<file path="config.mk">
export PLATFORM = ihp-sg13g2
export DESIGN_NAME = fetch_r32i_flat
export DESIGN_NICKNAME = d
export VERILOG_FILES = /design/src/rtl/fetch_r32i_pkg.sv /design/src/rtl/fetch_r32i_if.sv /design/src/rtl/fetch_r32i_fifo.sv /design/src/rtl/fetch_r32i.sv /design/src/flat_wrapper.sv
export SDC_FILE = /design/constraint.sdc
export NUM_CORES = 1
export LEC_CHECK = 0
export BUFFER_PORTS_ARGS = -buffer_cell sg13g2_buf_2
export CAP_MARGIN = 20
export CORE_MARGIN = 20
export CORE_UTILIZATION = 45
export DETAILED_ROUTE_END_ITERATION = 6
export PLACE_DENSITY = 0.79
export SLEW_MARGIN = 10
export SYNTH_ARGS = -nofsm -noshare
export SYNTH_HDL_FRONTEND = slang
export SYNTH_SLANG_ARGS = --single-unit
</file>
<file path="constraint.sdc">
create_clock -name clock -period 1.35 [get_ports clock]
set_input_delay 0.27 -clock clock [delete_from_list [all_inputs] [get_ports clock]]
set_output_delay 0.27 -clock clock [all_outputs]
set_load 0.005 [all_outputs]
</file>
<file path="src/rtl/fetch_r32i_pkg.sv">
// Shared types and constants for the RV32I fetch stage.
package fetch_pkg_r32i;

    typedef enum logic [1:0] {
        IDLE = 2'd0,
        REQ  = 2'd1,
        WAIT = 2'd2,
        DROP = 2'd3
    } fetch_state_t;

    localparam logic [31:0] NOP_INSTR = 32'h0000_0013;

    typedef struct packed {
        logic [31:0] addr;
        logic [31:0] instr;
    } entry_t;

endpackage

</file>
<file path="src/rtl/fetch_r32i_if.sv">
// Instruction-memory req/gnt/rvalid bus between the fetch stage and memory.
interface fetch_r32i_if #(
    parameter int dataW = 32,
    parameter int addrW = 32
) ();
    logic             imem_req;
    logic [addrW-1:0] imem_addr;
    logic             imem_gnt;
    logic             imem_rvalid;
    logic [dataW-1:0] imem_rdata;

    modport master (output imem_req, imem_addr, input imem_gnt, imem_rvalid, imem_rdata);
    modport slave  (input imem_req, imem_addr, output imem_gnt, imem_rvalid, imem_rdata);
endinterface

</file>
<file path="src/rtl/fetch_r32i_fifo.sv">
// Synchronous FIFO with clear, occupancy count and head output (Depth power of two).
module fetch_fifo_r32i #(
    parameter int Width = 64,
    parameter int Depth = 2
) (
    input  logic                   clock,
    input  logic                   reset,
    input  logic                   push,
    input  logic                   pop,
    input  logic                   clear,
    input  logic [Width-1:0]       wdata,
    output logic [Width-1:0]       head,
    output logic [$clog2(Depth):0] count,
    output logic                   empty
);
    localparam int PtrW = $clog2(Depth);
    localparam int CntW = PtrW + 1;

    logic [Width-1:0] mem [Depth];
    logic [PtrW-1:0]  wr_ptr, rd_ptr;
    logic             full, push_ok, pop_ok;

    assign empty   = (count == '0);
    assign full    = (count == CntW'(Depth));
    assign push_ok = push && !full && !clear;
    assign pop_ok  = pop && !empty && !clear;
    assign head    = mem[rd_ptr];

    // Pointers wrap naturally because Depth is a power of two.
    always_ff @(posedge clock or posedge reset) begin
        if (reset) begin
            wr_ptr <= '0;
            rd_ptr <= '0;
            count  <= '0;
        end else if (clear) begin
            wr_ptr <= '0;
            rd_ptr <= '0;
            count  <= '0;
        end else begin
            if (push_ok) wr_ptr <= wr_ptr + 1'b1;
            if (pop_ok)  rd_ptr <= rd_ptr + 1'b1;
            count <= count + CntW'(push_ok) - CntW'(pop_ok);
        end
    end

    always_ff @(posedge clock) begin
        if (push_ok) mem[wr_ptr] <= wdata;
    end

    a_no_overflow: assert property (@(posedge clock) disable iff (reset) !(push && full));

endmodule

</file>
<file path="src/rtl/fetch_r32i.sv">
// RV32I fetch stage: one outstanding imem request, 2-entry buffer to decode.
// Build option FETCH_MISALIGN_CHECK_EN: refuse misaligned PCs and raise FetchErr.
//
// state | meaning
// IDLE  | no request outstanding, waiting for FetchEn and buffer space
// REQ   | imem_req high, address held until gnt
// WAIT  | granted, response will be written to the buffer
// DROP  | granted before a flush, next response is discarded
module fetch_r32i
    import fetch_pkg_r32i::*;
#(
    parameter int dataW    = 32,
    parameter int addrW    = 32,
    parameter int BufDepth = 2
) (
    input  logic             clock,
    input  logic             reset,
    input  logic [addrW-1:0] ProgAddr,
    input  logic             FetchEn,
    input  logic             Flush,
    fetch_r32i_if.master     imem,
    output logic [dataW-1:0] Instr,
    output logic [addrW-1:0] InstrAddr,
    output logic             InstrValid,
    input  logic             InstrReady,
    output logic             PcAdvance,
    output logic             FetchErr
);
    localparam int CntW = $clog2(BufDepth) + 1;

    fetch_state_t             state_q, state_d;
    logic [addrW-1:0]         addr_q, addr_d, aligned_addr;
    logic                     drop_q, drop_d;
    logic                     err_q, err_d;
    logic                     misaligned, space, space_after, push, pop, empty;
    logic [CntW-1:0]          count;
    logic [dataW+addrW-1:0]   head;

    assign aligned_addr = ProgAddr & ~addrW'(3);

`ifdef FETCH_MISALIGN_CHECK_EN
    assign misaligned = |ProgAddr[1:0];
    assign FetchErr   = err_q;
`else
    assign misaligned = 1'b0;
    assign FetchErr   = 1'b0;
`endif

    assign imem.imem_req  = (state_q == REQ);
    assign imem.imem_addr = addr_q;
    assign PcAdvance      = imem.imem_req && imem.imem_gnt;

    assign InstrValid = !empty;
    assign Instr      = empty ? dataW'(NOP_INSTR) : head[dataW+addrW-1 -: dataW];
    assign InstrAddr  = empty ? '0 : head[addrW-1:0];

    assign pop  = InstrValid && InstrReady && !Flush;
    assign push = (state_q == WAIT) && imem.imem_rvalid && !Flush;

    // An in-flight WAIT reserves a slot so its response always has room.
    assign space       = (int'(count) + int'(state_q == WAIT)) < BufDepth;
    assign space_after = (int'(count) + int'(push) - int'(pop)) < BufDepth;

    fetch_fifo_r32i #(.Width(dataW + addrW), .Depth(BufDepth)) u_buf (
        .clock (clock),
        .reset (reset),
        .push  (push),
        .pop   (pop),
        .clear (Flush),
        .wdata ({imem.imem_rdata, imem.imem_addr}),
        .head  (head),
        .count (count),
        .empty (empty)
    );

    always_comb begin
        state_d = state_q;
        addr_d  = addr_q;
        drop_d  = drop_q;
        err_d   = Flush ? 1'b0 : err_q;
        unique case (state_q)
            IDLE: begin
                if (!Flush && FetchEn && !err_q && space) begin
                    if (misaligned) begin
                        err_d = 1'b1;
                    end else begin
                        state_d = REQ;
                        addr_d  = aligned_addr;
                    end
                end
            end
            REQ: begin
                // The bus forbids withdrawing a request, so a flush is remembered until gnt.
                if (imem.imem_gnt) begin
                    state_d = (Flush || drop_q) ? DROP : WAIT;
                    drop_d  = 1'b0;
                end else if (Flush) begin
                    drop_d = 1'b1;
                end
            end
            WAIT: begin
                if (imem.imem_rvalid) begin
                    state_d = IDLE;
                    if (!Flush && FetchEn && !err_q && space_after) begin
                        if (misaligned) begin
                            err_d = 1'b1;
                        end else begin
                            state_d = REQ;
                            addr_d  = aligned_addr;
                        end
                    end
                end else if (Flush) begin
                    state_d = DROP;
                end
            end
            DROP: begin
                if (imem.imem_rvalid) state_d = IDLE;
            end
            default: state_d = IDLE;
        endcase
    end

    always_ff @(posedge clock or posedge reset) begin
        if (reset) begin
            state_q <= IDLE;
            addr_q  <= '0;
            drop_q  <= 1'b0;
            err_q   <= 1'b0;
        end else begin
            state_q <= state_d;
            addr_q  <= addr_d;
            drop_q  <= drop_d;
            err_q   <= err_d;
        end
    end

endmodule

</file>
<file path="src/flat_wrapper.sv">
// flat-port wrapper written by rule: the top's interface ports become plain ports
module fetch_r32i_flat import fetch_pkg_r32i::*;
#(
    parameter int dataW    = 32,
    parameter int addrW    = 32,
    parameter int BufDepth = 2
)
  (clock, reset, ProgAddr, FetchEn, Flush, Instr, InstrAddr, InstrValid, InstrReady, PcAdvance, FetchErr, imem_imem_req, imem_imem_addr, imem_imem_gnt, imem_imem_rvalid, imem_imem_rdata);
  fetch_r32i_if #(.dataW(dataW), .addrW(addrW)) imem_i ();
  input  logic clock;
  input  logic reset;
  input  logic [addrW-1:0] ProgAddr;
  input  logic FetchEn;
  input  logic Flush;
  output logic [dataW-1:0] Instr;
  output logic [addrW-1:0] InstrAddr;
  output logic InstrValid;
  input  logic InstrReady;
  output logic PcAdvance;
  output logic FetchErr;
  output wire logic [$bits(imem_i.imem_req)-1:0] imem_imem_req;
  output wire logic [$bits(imem_i.imem_addr)-1:0] imem_imem_addr;
  input wire logic [$bits(imem_i.imem_gnt)-1:0] imem_imem_gnt;
  input wire logic [$bits(imem_i.imem_rvalid)-1:0] imem_imem_rvalid;
  input wire logic [$bits(imem_i.imem_rdata)-1:0] imem_imem_rdata;
  assign imem_imem_req = imem_i.imem_req;
  assign imem_imem_addr = imem_i.imem_addr;
  assign imem_i.imem_gnt = imem_imem_gnt;
  assign imem_i.imem_rvalid = imem_imem_rvalid;
  assign imem_i.imem_rdata = imem_imem_rdata;
  fetch_r32i #(.dataW(dataW), .addrW(addrW), .BufDepth(BufDepth)) u_core (.clock(clock), .reset(reset), .ProgAddr(ProgAddr), .FetchEn(FetchEn), .Flush(Flush), .imem(imem_i), .Instr(Instr), .InstrAddr(InstrAddr), .InstrValid(InstrValid), .InstrReady(InstrReady), .PcAdvance(PcAdvance), .FetchErr(FetchErr));
endmodule
</file>
==> results of run 1 <==
[registers in the layout (all words and copies together) (netlist names)]
name                   flops
u_core.u_buf.mem         124
u_core.imem.imem_addr     30
u_core.state_q             2
u_core.u_buf.count         2
u_core.drop_q              1
u_core.u_buf.rd_ptr        1
u_core.u_buf.wr_ptr        1
[kinds of logic (layout without fill, tap and decap cells)]
| group | after synthesis | after routing |
|---|---|---|
| DFF | 161 | 161 |
| and+or+nand+nor | 159 | 159 |
| muxes | 154 | 154 |
| AOI/OAI and AO/OA | 72 | 72 |
| buffers and inverters | 52 | 313 |
| other | 2 | 129 |
| xor gates and xnor gates | 2 | 2 |
[report_power, final]
| part | switching (mW) | internal [mW] |
|---|---|---|
| Combinational | 1.04 | 1.89 |
| Clock | 1.58 | 3.51 |
| Sequential | 0.813 | 9.13 |
[layout make-up]
| type | instances | area [um2] |
|---|---|---|
| fill | 1383 | 11100 |
| sequential | 161 | 7890 |
| multi-input combinational | 387 | 5010 |
| timing repair buffer | 259 | 3120 |
| clock buffer | 49 | 1500 |
| tie | 129 | 936 |
| inverter | 4 | 23.6 |
| clock inverter | 1 | 5.44 |
[cells in the final DEF (no fill, tap or decap), drive strengths merged, types with 2 or more instances in the layout]
cell type	count
mux2	154
nor4	2
a21oi	64
and2	2
nand2	65
nor3	2
o21ai	3
nor2	8
nand2b	64
nand3	3
tielo	5
tiehi	124
inv	5
dfrbpq	161
a21o	3
nor2b	10
buf	308
[critical path, stage by stage, from the launching register on]
cell and delay (ns):
dfrbpq_2 0.20, buf_8 0.10, buf_16 0.08, buf_8 0.07
nand2b_1 0.10, a21oi_2 0.09, buf_2 0.09
[how the worst max path moves through the flow]
stage | from | end | slack (ns) | depth (start not counted)
global route | u_core.u_buf.rd_ptr | Instr[11] | -0.10 | 6
global placement | imem_imem_rvalid | u_core.u_buf.mem[1][40] | 0.01 | 6
detailed placement | imem_imem_rvalid | u_core.u_buf.mem[1][39] | 0.005 | 6
floorplan | reset | u_core.drop_q | 0.23 | 1
finish | u_core.u_buf.rd_ptr | InstrAddr[15] | -0.02 | 6
CTS | u_core.u_buf.rd_ptr | Instr[26] | -0.03 | 6
[timing repair]
| action | in CTS | in global routing |
|---|---|---|
| setup buffers | 8 | 5 |
| gates resized for setup | 70 | 37 |
| pin swaps | 21 | 6 |
| endpoints found under the setup margin | 62 | 70 |
| hold buffers | 0 | 0 |
[per-layer routing]
| metal | global-route usage | up-vias | wire (um) |
|---|---|---|---|
| Metal3 | 0.124 | 37 | 11900 |
| Metal1 | - | 2838 | - |
| Metal4 | 0 | 0 | 191 |
| Metal5 | 0 | - | 0 |
| Metal2 | 0.183 | 2137 | 14000 |
[stage by stage]
step	setup TNS [ns]	worst slack, ns	utilization
floorplan	0	0.229	-
global placement	0	0.0134	0.544
detailed placement	0	0.00517	0.544
CTS	-0.515	-0.0278	0.613
global route	-3.53	-0.101	0.624
finish	-0.0905	-0.0216	0.624
==> flow_summary.json, run 1 <==
{
  "path_clk_slew_ns": 0.03,
  "layout_setup_ws_ns": -0.0216,
  "overflow": 0,
  "violations": "max-fanout violations, negative setup slack",
  "drtIter0Drc": 163,
  "io_buffers": 163,
  "maxSlewViolCount": 0,
  "ff2ff_setup_slack_ns": 0.09,
  "grt_pass1_wl_um": 38800,
  "fin_crit_ns": 1.37,
  "yosysTopAreaCell": "dfrbpq_1",
  "yosys_warnings": 1,
  "syn_avg_cell_area_um2": 22.8,
  "std_cell_rows": 45,
  "ir_drop_uv": 11000,
  "r2r_end": "u_core.u_buf.mem[1][9]",
  "dieArea_um2": 46100,
  "place_hpwl_um": 19600,
  "grt_max_degree": 17,
  "skew_ns": 0.00679,
  "place.gp.congestion": 0.562,
  "start_kind": "flop",
  "hold_violations": 0,
  "numCtsBuffers": 49,
  "crit_required_ns": 1.08,
  "drtAntennaViolNets": 0,
  "crit_type": "flop to output port",
  "root_buffer": "buf_8",
  "ys_seq_area_frac": 0.574,
  "synth-compound-area-share": 0.0493,
  "vias": 5012,
  "rsz0062_at_grt": "true",
  "fin_nets": 1062,
  "yosysTopAreaCellShare": 0.574,
  "muxShareOfSynthArea": 0.204,
  "ys_types": 31,
  "totalWireLength_um": 26000,
  "die_y_um": 215,
  "diodes": 0,
  "first_pass_iters": 4,
  "drc": 0,
  "p_per_area_nw_per_um2": 971,
  "final_area_um2": 18500,
  "tapCellCount": 0,
  "die_x_um": 215,
  "drv_fanout": 1,
  "start_util": 0.464,
  "drive_gt1_frac": 0.320,
  "slew_headroom": 0.894,
  "ys_ff_latch": 161,
  "track_usage": 0.0750,
  "numClockSinks": 161,
  "synth.cell_area_um2": 13700,
  "dpl.cell_count": 927,
  "r2r-start": "u_core.u_buf.count[1]",
  "holdPathStages": 2,
  "yosys.area_share.simple": 0.0983,
  "reg2regPathDepth": 7,
  "fin_cells": 990,
  "ys_top_cells_by_count": "dfrbpq_1 (161), mux2_1 (153), nand2_1 (65), nand2b_1 (64), a21oi_1 (63)",
  "wire_per_inst_um": 26.3,
  "maxClockFrequency_mhz": 729,
  "worst_pin_slew_ns": 0.267,
  "worstHoldPathType": "input pin to flop",
  "ys_top_cells_by_area": "dfrbpq_1 (57%), mux2_1 (20%), buf_16 (4.3%)",
  "synth_xor_area_frac": 0.00211,
  "core_um2": 29600,
  "synthCells": 602,
  "cts_tree": "built",
  "via_per_inst": 5.06,
  "worstHoldStart": "ProgAddr[20]",
  "whs_ns": 0.0923,
  "clock_latency_ns": 0.37,
  "cts_buffer_depth": 3,
  "antenna_found_initial": 0,
  "place_area_um2": 16100,
  "crit_arrival_ns": 1.10,
  "htreeDepth": 5,
  "setup_viol": 14,
  "min_to": "u_core.imem.imem_addr[20]",
  "cp_max_fo": 7,
  "ios": 171,
  "grt_pass1_vias": 5349,
  "synth.most_common_cell": "dfrbpq_1",
  "finalPower_mw": 18.0,
  "finalCritPeriodShare": 1.02,
  "leakage_nw": 861,
  "crit_path_end_kind": "output port",
  "ys.flop_type": "dfrbpq_1",
  "synth_comb_area_leader": "multiplexers",
  "cap_violations": 0,
  "area.growth.synth_to_final_pct": 34.6,
  "outcome": "complete, but fails checks"
}
Power figures use the tool's default switching activity.
==> run 2, diff against run 1 <==
- MAX_ROUTING_LAYER: default -> Metal4
- SETUP_SLACK_MARGIN: default -> 0.2
==> flow_summary.json, run 2 (synthesis gave the netlist of run 1 again) <==
{
  "crit_arrival_ns": 1.11,
  "drtAntennaViolNets": 0,
  "route.metal3.wl_um": 12200,
  "die_x_um": 215,
  "drive_gt1_frac": 0.350,
  "wire_per_inst_um": 27.6,
  "root_buffer": "buf_8",
  "leakage_nw": 821,
  "via_per_inst": 5.19,
  "start_util": 0.464,
  "place_hpwl_um": 19600,
  "largest_reg_flops": 124,
  "maxClockFrequency_mhz": 722,
  "numCtsBuffers": 49,
  "track_usage": 0.108,
  "cts_hold_buf": 0,
  "core_um2": 29600,
  "worstHoldPathType": "input pin to flop",
  "totalWireLength_um": 28100,
  "violations": "max-fanout violations, negative setup slack",
  "numClockSinks": 161,
  "clock_latency_ns": 0.37,
  "place.gp.congestion": 0.704,
  "ios": 171,
  "fin_nets": 1090,
  "r2r_end": "u_core.u_buf.mem[0][47]",
  "drc": 0,
  "holdPathStages": 2,
  "area.growth.synth_to_final_pct": 46.1,
  "grt_pass1_vias": 5493,
  "io_buffers": 163,
  "grt_pass1_wl_um": 40100,
  "outcome": "complete, but fails checks",
  "wl_metal2_um": 15600,
  "layout_common_cells": "buf_2 (174), dfrbpq_1 (156), mux2_1 (153), tiehi (124), nand2_1 (65)",
  "ff2ff_setup_slack_ns": 0.10,
  "ir_drop_uv": 15000,
  "setup_viol": 18,
  "cts_buffer_depth": 3,
  "final_common_cell": "buf_2",
  "fin_crit_ns": 1.38,
  "cts_tree": "built",
  "die_y_um": 215,
  "std_cell_rows": 45,
  "crit_type": "flop to output port",
  "first_pass_iters": 4,
  "reg2regPathDepth": 9,
  "r2r-start": "u_core.u_buf.count[1]",
  "finalCritPeriodShare": 1.03,
  "crit_path_end_kind": "output port",
  "grt_max_degree": 17,
  "htreeDepth": 5,
  "crit_required_ns": 1.08,
  "worst_pin_slew_ns": 0.254,
  "p_per_area_nw_per_um2": 925,
  "hold_violations": 0,
  "rsz0062_at_grt": "true",
  "vias": 5281,
  "regMostFlops": "u_core.u_buf.mem",
  "finish.utilization": 0.677,
  "tapCellCount": 0,
  "antenna_found_initial": 0,
  "overflow": 0,
  "min_to": "u_core.imem.imem_addr[18]",
  "skew_ns": 0.00698,
  "start_kind": "flop",
  "path_clk_slew_ns": 0.03,
  "layout_setup_ws_ns": -0.0346,
  "maxSlewViolCount": 0,
  "cap_violations": 0,
  "finalPower_mw": 18.6,
  "diodes": 0,
  "worstHoldStart": "ProgAddr[18]",
  "wl_metal4_um": 312,
  "cp_max_fo": 7,
  "dieArea_um2": 46100,
  "drtIter0Drc": 202,
  "slew_headroom": 0.899,
  "drv_fanout": 1
}
[run 2: report_power, final]
| part | switching (mW) | internal, mW |
|---|---|---|
| Combinational | 1.21 | 2.29 |
| Sequential | 0.830 | 9.14 |
| Clock | 1.59 | 3.51 |
[run 2: metrics by stage]
| stage | setup WS, ns | hold slack (ns) | setup TNS [ns] | instance area [um2] | instances |
|---|---|---|---|---|---|
| after floorplan | 0.229 | 0.273 | 0 | 14700 | 729 |
| after global placement | 0.0134 | 0.286 | 0 | 16100 | 927 |
| after detailed placement | 0.00517 | 0.308 | 0 | 16100 | 927 |
| after CTS | -0.0278 | 0.0676 | -0.544 | 19000 | 1004 |
| after global routing | -0.106 | 0.0622 | -3.81 | 20100 | 1018 |
| final | -0.0346 | 0.0927 | -0.174 | 20100 | 1018 |
[run 2: routing by layer]
| layer | part of all wire | global-route usage |
|---|---|---|
| Metal2 | 0.55 | 0.193 |
| Metal3 | 0.43 | 0.125 |
| Metal4 | 0.011 | 0 |
| Metal5 | 0 | - |
[run 2: worst max-delay path: stages, from the launching register on]
cell	delay (ns)
dfrbpq_2	0.20
buf_8	0.10
buf_16	0.08
buf_8	0.07
nand2b_1	0.10
a21oi_2	0.09
buf_2	0.10
[run 2: final cells by class]
cell class,instances,area (um2)
tie cells,129,936
fillers,1245,9570
inverters,4,50.8
multi-input cells,387,5070
clock buffers,49,1500
repair buffers,287,4610
flip-flops and latches,161,7900
clock inverters,1,5.44
[run 2: worst max-delay path by stage]
stage                         from                 endpoint  slack [ns]  cells past startpoint
2_1_floorplan                reset            u_core.drop_q        0.23                      1
6_report       u_core.u_buf.rd_ptr            InstrAddr[15]       -0.03                      6
3_3_place_gp      imem_imem_rvalid  u_core.u_buf.mem[1][40]        0.01                      6
4_1_cts        u_core.u_buf.rd_ptr                Instr[26]       -0.03                      6
3_5_place_dp      imem_imem_rvalid  u_core.u_buf.mem[1][39]       0.005                      6
5_1_grt        u_core.u_buf.rd_ptr            InstrAddr[15]       -0.11                      6
[run 2: timing repair]
item / CTS / global route
setup buffers: 27 / 14
setup endpoints to repair: 206 / 211
gates cloned: 0 / 0
hold endpoints to repair: 0 / 0
pin swaps: 29 / 7
gates resized for setup: 141 / 73
==> run 3, diff against run 2 <==
- SKIP_CTS_REPAIR_TIMING: default -> 1
==> flow_summary.json, run 3 (synthesis gave the netlist of run 1 again) <==
{
  "drive_gt1_frac": 0.347,
  "htreeDepth": 5,
  "finish.utilization": 0.675,
  "dp_worst_setup_slack_ns": 0.00517,
  "totalWireLength_um": 29000,
  "place.gp.congestion": 0.704,
  "cp-startpoint": "u_core.u_buf.rd_ptr",
  "core_um2": 29600,
  "drtAntennaViolNets": 0,
  "tapCellCount": 0,
  "root_buffer": "buf_8",
  "finalCritPeriodShare": 1.04,
  "cap_violations": 0,
  "crit_arrival_ns": 1.14,
  "seqPwrFrac": 0.542,
  "area.growth.synth_to_final_pct": 45.6,
  "dieArea_um2": 46100,
  "place_hpwl_um": 19600,
  "crit_required_ns": 1.08,
  "r2r-start": "u_core.u_buf.count[1]",
  "rsz0062_at_grt": "true",
  "skew_ns": 0.00817,
  "r2r_end": "u_core.u_buf.mem[0][61]",
  "diodes": 0,
  "crit_type": "flop to output port",
  "worst_pin_slew_ns": 0.269,
  "maxClockFrequency_mhz": 710,
  "crit_path_end_kind": "output port",
  "place_area_um2": 16100,
  "cp-endpoint": "InstrAddr[16]",
  "wl_metal4_um": 261,
  "via_per_inst": 5.19,
  "ir_drop_uv": 7720,
  "drtIter0Drc": 195,
  "track_usage": 0.102,
  "final_area_um2": 20000,
  "numClockSinks": 161,
  "antenna_found_initial": 0,
  "p_comb_frac": 0.181,
  "fin_cells": 1026,
  "fin_crit_ns": 1.41,
  "whs_ns": 0.0884,
  "overflow": 0,
  "drc": 0,
  "maxSlewViolCount": 0,
  "grt_pass1_vias": 5293,
  "dpl.cell_count": 927,
  "grt_max_degree": 17,
  "numCtsBuffers": 49,
  "hold_violations": 0,
  "die_y_um": 215,
  "final_common_cell": "buf_2",
  "worstHoldPathType": "input pin to flop",
  "regMostFlops": "u_core.u_buf.mem",
  "p_per_area_nw_per_um2": 923,
  "violations": "max-fanout violations, negative setup slack",
  "slew_headroom": 0.893,
  "vias": 5320,
  "die_x_um": 215,
  "p_int_mw": 14.8,
  "leakage_nw": 822,
  "fin_setup_tns_ns": -0.197,
  "cts_tree": "built",
  "clock_latency_ns": 0.37,
  "outcome": "complete, but fails checks",
  "ff2ff_setup_slack_ns": 0.06,
  "first_pass_iters": 4,
  "route.metal3.wl_um": 12300,
  "io_buffers": 163,
  "grt_pass1_wl_um": 38000,
  "wire_per_inst_um": 28.3,
  "p_switching_mw": 3.66,
  "wl_metal2_um": 16400,
  "start_kind": "flop",
  "finalPower_mw": 18.5,
  "ios": 171,
  "largest_reg_flops": 124,
  "cp_max_fo": 7,
  "drv_fanout": 1,
  "std_cell_rows": 45,
  "clock_power_share": 0.277,
  "reg2regPathDepth": 9,
  "fin_nets": 1098,
  "start_util": 0.464,
  "switching_share": 0.198,
  "cts_buffer_depth": 3,
  "layout_setup_ws_ns": -0.0589,
  "path_clk_slew_ns": 0.03,
  "setup_viol": 13,
  "layout_common_cells": "buf_2 (174), dfrbpq_1 (156), mux2_1 (153), tiehi (124), nand2b_1 (64)"
}
run 3: worst min-delay path by stage:
stage / from / to / cells past startpoint / slack, ns
floorplan: u_core.drop_q / u_core.drop_q / 2 / 0.27
global placement: u_core.drop_q / u_core.drop_q / 2 / 0.29
detailed placement: u_core.drop_q / u_core.drop_q / 2 / 0.31
CTS: ProgAddr[20] / u_core.imem.imem_addr[20] / 2 / 0.07
global route: ProgAddr[6] / u_core.imem.imem_addr[6] / 2 / 0.06
finish: ProgAddr[6] / u_core.imem.imem_addr[6] / 2 / 0.09
run 3: area by class of cell:
type	instances	area [um2]
clock buffer	49	1500
fill	1252	9630
tie	129	936
timing repair buffer	295	4550
clock inverter	1	5.44
sequential	161	7900
multi-input combinational	387	5080
inverter	4	34.5
run 3: metal layers:
| metal | GRT usage | part of all wire | vias to the layer above |
|---|---|---|---|
| Metal5 | - | 0 | - |
| Metal4 | 0 | 0.0090 | 0 |
| Metal3 | 0.123 | 0.43 | 51 |
| Metal2 | 0.176 | 0.57 | 2359 |
| Metal1 | - | - | 2910 |
run 3: worst max-delay path: stages, from the launching register on:
cell,delay [ns]
dfrbpq_2,0.19
buf_8,0.10
buf_16,0.09
buf_16,0.07
nand2b_1,0.11
a21oi_2,0.11
buf_2,0.10
run 3: power by group through the flow:
stage | combinational (mW) | sequential, mW | clock [mW]
3_3_place_gp | 2.60 | 9.94 | 0
5_1_grt | 3.63 | 10.2 | 5.38
6_report | 3.35 | 10.0 | 5.12
4_1_cts | 2.69 | 9.96 | 5.15
3_5_place_dp | 2.66 | 10.0 | 0
2_1_floorplan | 1.90 | 9.72 | 0
